$ cat src/rtl/retire_trace_buf.sv
// Retirement trace buffer: circular history of retired instructions with FWFT read port.
// Optional macro TRACE_RD_FILTER_EN keeps only register-writing retirements (plus halts).
//
// state   | meaning
// --------+---------------------------------------------------------------
// IDLE    | retirements ignored, reads drain residual entries
// CAPTURE | qualifying retirements are recorded, oldest overwritten when full
// FROZEN  | halt seen; retirements ignored, reads drain, IDLE once empty
module retire_trace_buf #(
    parameter int XLEN  = 64,
    parameter int DEPTH = 16,
    parameter int SEQ_W = 16,
    localparam int PW   = $clog2(DEPTH),
    localparam int CW   = PW + 1
) (
    input  logic             clock,
    input  logic             reset_n,
    input  logic             arm,
    input  logic             ret_valid,
    input  logic [XLEN-1:0]  ret_pc,
    input  logic [31:0]      ret_ir,
    input  logic             ret_we,
    input  logic [4:0]       ret_rd,
    input  logic [XLEN-1:0]  ret_wdata,
    input  logic             ret_halt,
    output logic             rd_valid,
    input  logic             rd_ready,
    output logic [XLEN-1:0]  rd_pc,
    output logic [31:0]      rd_ir,
    output logic [4:0]       rd_rd,
    output logic             rd_we,
    output logic [XLEN-1:0]  rd_wdata,
    output logic [SEQ_W-1:0] rd_seq,
    output logic [CW-1:0]    count,
    output logic [15:0]      overflow_cnt,
    output logic [1:0]       state
);

    typedef enum logic [1:0] {
        IDLE    = 2'd0,
        CAPTURE = 2'd1,
        FROZEN  = 2'd2
    } stateT;

    localparam logic [CW-1:0] FULL_CNT = CW'(DEPTH);
    localparam logic [CW-1:0] ONE_CNT  = CW'(1);

    stateT            stateQ, stateD;
    logic [PW-1:0]    wrPtr, rdPtr;
    logic [CW-1:0]    cntQ;
    logic [15:0]      ovfQ;
    logic [SEQ_W-1:0] seqQ;

    logic [XLEN-1:0]  memPc    [DEPTH];
    logic [31:0]      memIr    [DEPTH];
    logic [4:0]       memRd    [DEPTH];
    logic             memWe    [DEPTH];
    logic [XLEN-1:0]  memWdata [DEPTH];
    logic [SEQ_W-1:0] memSeq   [DEPTH];

    logic filterPass;
    logic isFull;
    logic isEmpty;
    logic doPop;
    logic doPush;
    logic seqAdv;
    logic dropOldest;

    always_comb begin
        filterPass = 1'b1;
`ifdef TRACE_RD_FILTER_EN
        filterPass = ret_halt | (ret_we & (ret_rd != 5'd0));
`endif
        isFull     = (cntQ == FULL_CNT);
        isEmpty    = (cntQ == '0);
        doPop      = !isEmpty && rd_ready && !arm;
        // Sequence advances on every retirement in CAPTURE so filtered gaps stay visible.
        seqAdv     = (stateQ == CAPTURE) && ret_valid && !arm;
        doPush     = seqAdv && filterPass;
        dropOldest = doPush && isFull && !doPop;
    end

    always_comb begin
        stateD = stateQ;
        if (arm) begin
            stateD = CAPTURE;
        end else begin
            case (stateQ)
                IDLE:    stateD = IDLE;
                CAPTURE: if (ret_valid && ret_halt) stateD = FROZEN;
                FROZEN:  if (isEmpty || (doPop && !doPush && cntQ == ONE_CNT)) stateD = IDLE;
                default: stateD = IDLE;
            endcase
        end
    end

    always_ff @(posedge clock or negedge reset_n) begin
        if (!reset_n) begin
            stateQ <= IDLE;
        end else begin
            stateQ <= stateD;
        end
    end

    always_ff @(posedge clock or negedge reset_n) begin
        if (!reset_n) begin
            wrPtr <= '0;
            rdPtr <= '0;
            cntQ  <= '0;
            ovfQ  <= '0;
            seqQ  <= '0;
        end else if (arm) begin
            wrPtr <= '0;
            rdPtr <= '0;
            cntQ  <= '0;
            ovfQ  <= '0;
            seqQ  <= '0;
        end else begin
            if (doPush) begin
                wrPtr <= wrPtr + PW'(1);
            end
            if (doPop || dropOldest) begin
                rdPtr <= rdPtr + PW'(1);
            end
            if (doPush && !doPop && !isFull) begin
                cntQ <= cntQ + ONE_CNT;
            end else if (doPop && !doPush) begin
                cntQ <= cntQ - ONE_CNT;
            end
            if (dropOldest && (ovfQ != 16'hFFFF)) begin
                ovfQ <= ovfQ + 16'd1;
            end
            if (seqAdv) begin
                seqQ <= seqQ + SEQ_W'(1);
            end
        end
    end

    // Entry storage is deliberately left unreset; the cleared pointers make it unreachable.
    always_ff @(posedge clock) begin
        if (doPush) begin
            memPc[wrPtr]    <= ret_pc;
            memIr[wrPtr]    <= ret_ir;
            memRd[wrPtr]    <= ret_rd;
            memWe[wrPtr]    <= ret_we;
            memWdata[wrPtr] <= ret_wdata;
            memSeq[wrPtr]   <= seqQ;
        end
    end

    always_comb begin
        rd_valid     = !isEmpty;
        rd_pc        = memPc[rdPtr];
        rd_ir        = memIr[rdPtr];
        rd_rd        = memRd[rdPtr];
        rd_we        = memWe[rdPtr];
        rd_wdata     = memWdata[rdPtr];
        rd_seq       = memSeq[rdPtr];
        count        = cntQ;
        overflow_cnt = ovfQ;
        state        = stateQ;
    end

endmodule
$ cat config.mk
export PLATFORM = ihp-sg13g2
export DESIGN_NAME = retire_trace_buf
export DESIGN_NICKNAME = d
export VERILOG_FILES = /design/src/rtl/retire_trace_buf.sv
export SDC_FILE = /design/constraint.sdc
export NUM_CORES = 2
export LEC_CHECK = 0
export ABC_CLOCK_PERIOD_IN_PS = 2800
export BUFFER_PORTS_ARGS = -buffer_cell sg13g2_buf_2
export CAP_MARGIN = 30
export CORE_MARGIN = 20
export CORE_UTILIZATION = 50
export CTS_BUF_LIST = sg13g2_buf_8
export DETAILED_ROUTE_END_ITERATION = 6
export PLACE_DENSITY = 0.77
export SLEW_MARGIN = 20
export SYNTH_ARGS = -nofsm -noshare
export SYNTH_HDL_FRONTEND = slang
export SYNTH_SLANG_ARGS = --single-unit
$ cat constraint.sdc
create_clock -name clock -period 2.8 [get_ports clock]
set_input_delay 0.14 -clock clock [delete_from_list [all_inputs] [get_ports clock]]
set_output_delay 0.14 -clock clock [all_outputs]
set_load 0.02 [all_outputs]
---- After elaboration in Yosys (flattened, before gate mapping) ----
Memory sizes are Yosys's and may differ from the RTL's.
Cells that the tools add are included.
cells by class
  add/subtract/negate cells ............... 6
  equality and inequality tests ........... 7
  mux-type cells .......................... 17
  reduce and logical (&&, ||, !) cells .... 25
operator list
  kind                     count
  $mux W16                 4
  $add A16 B1 Y16 const B  2
  $mux W4                  4
  $ne A16 B16 Y1 const B   1
  $mux W5                  3
  $logic_and A1 B1 Y1      12
  $add A4 B1 Y4 const B    2
  $mux W2                  3
  $reduce_bool A2 Y1       3
  $add A5 B1 Y5 const B    1
  $eq A5 B1 Y1 const B     1
  $eq A5 B5 Y1 const B     1
  $logic_not A1 Y1         5
  $logic_not A5 Y1         1
  $sub A5 B1 Y5 const B    1
  $pmux W2 S2              1
  $ne A3 B2 Y1 const B     1
  $ne A3 B3 Y1 const B     1
  $reduce_bool A3 Y1       1
  $eq A2 B1 Y1 const B     1
  $eq A2 B2 Y1 const B     1
  $logic_or A1 B1 Y1       2
  $mux W1                  2
  $reduce_and A2 Y1        1
storage, ports and cells
  flip-flop bits (word level) ............. 47
  RAM bits ................................ 2912
  input bits .............................. 172
  output and inout bits ................... 206
  word-level logic and storage cells ...... 67
  memories ................................ 6
memory list
  memory    depth  bits a word  rd ports  clocked after memory_dff  write ports  line  source
  memPc     16     64           1         0                         1            54    logic [XLEN-1:0] memPc [DEPTH];
  memWdata  16     64           1         0                         1            58    logic [XLEN-1:0] memWdata [DEPTH];
  memIr     16     32           1         0                         1            55    logic [31:0] memIr [DEPTH];
  memSeq    16     16           1         0                         1            59    logic [SEQ_W-1:0] memSeq [DEPTH];
  memRd     16     5            1         0                         1            56    logic [4:0] memRd [DEPTH];
  memWe     16     1            1         0                         1            57    logic memWe [DEPTH];

---- Logic depth before layout (Yosys ltp) ----
  depth after elaboration ................. 10
  depth in mapped cells ................... 11
  mapped depth without buffers ............ 5

---- Worst setup path before layout ----
Ideal clock, no wire load.
  kind .................................... reg2reg
  start ................................... register stateQ[1] (netlist: state[1])
  end ..................................... memory memSeq[9][0]
  library setup time ...................... 0.122 ns
  arrival time ............................ 1.281 ns
  required time ........................... 2.678 ns
  path slack .............................. 1.397 ns
  cell stages (with the launch flop) ...... 12
  path buffers ............................ 6
  period minus slack after synthesis ...... 1.403 ns
  path through ............................ dfrbpq_1 -> buf_8 -> nand2b_2 -> buf_4 -> nor2_2 -> nand3b_1 -> buf_2 -> nor2_1 -> buf_8 -> buf_8 -> buf_16 -> mux2_1
on the way
  longest elaborated chain between the ends .. 5
RTL lines
  element                            line  source
  from (decl)                        48    stateT stateQ, stateD;
  from (signal assigned)             101   stateQ <= stateD;
  $eq A2 B1 Y1                       78    seqAdv = (stateQ == CAPTURE) && ret_valid && !arm;
  $logic_and A1 B1 Y1 (2 in series)  78
  $mux W1                            141   if (doPush) begin
  $mux W1 (implied by the code)      147   memSeq[wrPtr] <= seqQ;
  to (decl)                          59
No other way between the ends.

---- Worst setup path in the final report ----
  start ................................... register rdPtr[0]
  end ..................................... output port rd_ir[31]
on the way
  longest elaborated chain between the ends .. 1
RTL lines
  element                 line  source
  from (decl)             49    logic [PW-1:0] wrPtr, rdPtr;
  from (signal assigned)  123   rdPtr <= rdPtr + PW'(1);
  $mem_v2 Z16 W32         --
  to (decl)               29    output logic [31:0] rd_ir,
No other way between the ends.

==> impl_metrics.py <==
metrics = {
    "yosys": {
        "postSynthCellCount": 7986,
        "synth_most_common_cell": "dfrbpq_1",
        "synth_ff_type": "dfrbpq_1",
        "netlist_area_um2": 248000,
        "ys_ff_latch": 2959,
        "ys.warnings.count": 1,
        "avgSynthCellArea_um2": 31.0,
        "synth_commonest_cells": "dfrbpq_1, mux2_1, mux4_1",
        "synth_area_leaders": "dfrbpq_1, mux2_1, mux4_1",
        "synth.largest_area_cell": "dfrbpq_1",
        "ys_seq_area_frac": 0.585,
        "yosysTopAreaCellShare": 0.585,
        "synth_cell_type_count": 38,
    },
    "floorplan": {
        "start_util": 0.504,
        "die_area_um2": 554000,
        "tap_cells": 0,
        "die_w_um": 744,
        "rows": 185,
        "io-pin-count": 378,
        "die_y_um": 744,
        "core_area_um2": 492000,
    },
    "clock_network": {
        "clock_path_buffers": 4,
        "clock_latency_ns": 0.56,
        "clkTransAtPathRegs_ns": 0.03,
        "cts_tree": "done",
        "clock-sinks": 2959,
        "root_buffer": "buf_8",
        "numCtsBuffers": 453,
        "cts.htree.levels": 6,
    },
    "hold_path": {
        "min_from": "ret_pc[15]",
        "min_path_type": "input pin to flop",
    },
    "power_and_ir_drop": {
        "clock_power_share": 0.216,
        "power.leakage_uw": 14.9,
        "seq_power_share": 0.588,
        "p_sw_uw": 19100,
        "ir_drop_uv": 17100,
        "switching_share": 0.181,
        "p_per_area_nw_per_um2": 371,
        "combPwrFrac": 0.196,
        "intPower_uw": 86700,
    },
    "cells_and_area": {
        "area_growth_pct": 15.1,
        "fin_area_um2": 285000,
        "drive_gt1_frac": 0.0957,
        "nets": 12500,
    },
    "critical_path": {
        "critical_path.max_fanout": 8,
        "critPathKind": "flop to output pin",
        "required_ns": 2.66,
        "reg2reg_from": "state[0]",
        "endpoint_kind": "output pin",
        "crit_path_start": "rdPtr[0]",
        "crit_arrival_ns": 2.31,
        "regToRegSetupSlack_ns": 0.43,
        "start_kind": "flop",
    },
    "global_route": {
        "gr-total-overflow": 0,
        "grt_max_degree": 17,
        "antenna_found_initial": 8,
        "grt_pass1_vias": 84400,
        "grt_util_all_layers": 0.105,
        "grt_pass1_wl_um": 687000,
    },
    "sta": {
        "fmax_mhz": 408,
        "fin_tns_setup_ns": 0,
        "whs_ns": 0.164,
        "min_period_over_period": 0.876,
        "relSlewSlack": 0.776,
        "maxSlewViolCount": 0,
        "worst_slew_pin_slew_ns": 0.563,
        "rsz0062_at_grt": "false",
        "setup-violations-final": 0,
        "skew_ns": 0.0157,
        "finalHoldViolCount": 0,
        "fin_crit_ns": 2.45,
        "drv_fanout": 1,
    },
    "drt": {
        "drc": 0,
        "drt-total-wl_um": 465000,
        "viasPerCell": 6.05,
        "ant_nets": 0,
        "vias": 74500,
        "drt-initial-drc-count": 2955,
        "wire_per_inst_um": 37.8,
        "first_pass_iters": 5,
    },
    "placed_design": {
        "place_area_um2": 271000,
        "place_hpwl_um": 347000,
        "port_buffers": 377,
        "gp_congestion": 0.497,
    },
    "run": {
        "maxCapViolations": 0,
    },
    "status": {
        "status": "complete, but fails checks",
        "violations": "max-fanout violations",
    },
}
-- cell usage in the layout, fill, tap and decap left out, types with 19 or more instances in the layout --
master,instances
buf_2,574
mux4_1,910
buf_8,528
buf_4,60
dfrbpq_1,2957
nor2_1,53
dlygate4sd3_1,214
inv_1,21
buf_1,996
nand3_1,19
mux2_1,2920
tiehi,2912
nand2_1,20
-- state kept, by name, indices dropped and copies added (netlist names) --
register,cells
memPc,1024
memWdata,1024
memWe,16
rdPtr,4
memRd,80
memSeq,256
count,5
state,2
wrPtr,4
overflow_cnt,16
memIr,512
seqQ,16
-- final timing paths --
| kind | cells past startpoint | to |
|---|---|---|
| setup / recovery | 6 | rd_ir[31] |
| hold / removal | 3 | memPc[15][15] |
| setup reg to reg | 8 | memPc[8][9] |
| hold reg to reg | 2 | memSeq[4][4] |
| max in group asynchronous | 5 | overflow_cnt[6] |
| min in group asynchronous | 2 | overflow_cnt[1] |
-- metal layers --
metal,vias up,wire (um),global-route usage
Metal4,6,3530,0.000183
Metal5,-,43,0
Metal3,514,213000,0.176
Metal2,35200,248000,0.248
Metal1,38800,-,-
-- layout make-up --
class / count / area, um^2
repair buffers: 1906 / 18300
tie cells: 2912 / 21100
multi-input cells: 4041 / 89700
clock inverters: 4 / 29.0
clock buffers: 468 / 11000
diodes: 1 / 5.44
inverters: 20 / 111
fillers: 23000 / 207000
flip-flops and latches: 2959 / 145000
-- critical path: stages (launching register included) --
cell,delay [ns]
dfrbpq_2,0.29
buf_8,0.15
buf_4,0.16
buf_1,0.39
mux4_1,0.34
mux4_1,0.28
buf_2,0.14
-- kinds of logic after synthesis --
family          synth area share
flops                      0.585
compound gates           0.00126
other cells            0.0000293
buf+inv                   0.0534
mux                        0.354
xor+xnor                 0.00129
simple gates             0.00583
-- metrics by stage --
step	total power (uW)	util	std cells	setup WS (ns)
2_1_floorplan	78600	-	10900	1.40
3_3_place_gp	83100	0.550	11600	0.438
3_5_place_dp	83400	0.550	11600	0.390
4_1_cts	106000	0.580	12300	0.0931
5_1_grt	109000	0.580	12300	0.0125
6_report	106000	0.580	12300	0.348
-- power groups by stage --
stage	registers, uW	clock network [uW]	logic [uW]
2_1_floorplan	62300	0	16300
3_3_place_gp	62700	0	20400
3_5_place_dp	62800	0	20600
4_1_cts	62200	23000	20800
5_1_grt	62400	24500	21700
6_report	62200	22900	20700
-- repair_timing --
item	4_1_cts	5_1_grt
endpoints found under the hold margin	2407	8
hold buffers	207	7
setup endpoints to repair	41	0
resized for setup	2	0
setup buffers	0	0
Note: power is estimated with default switching activity, not from simulation.
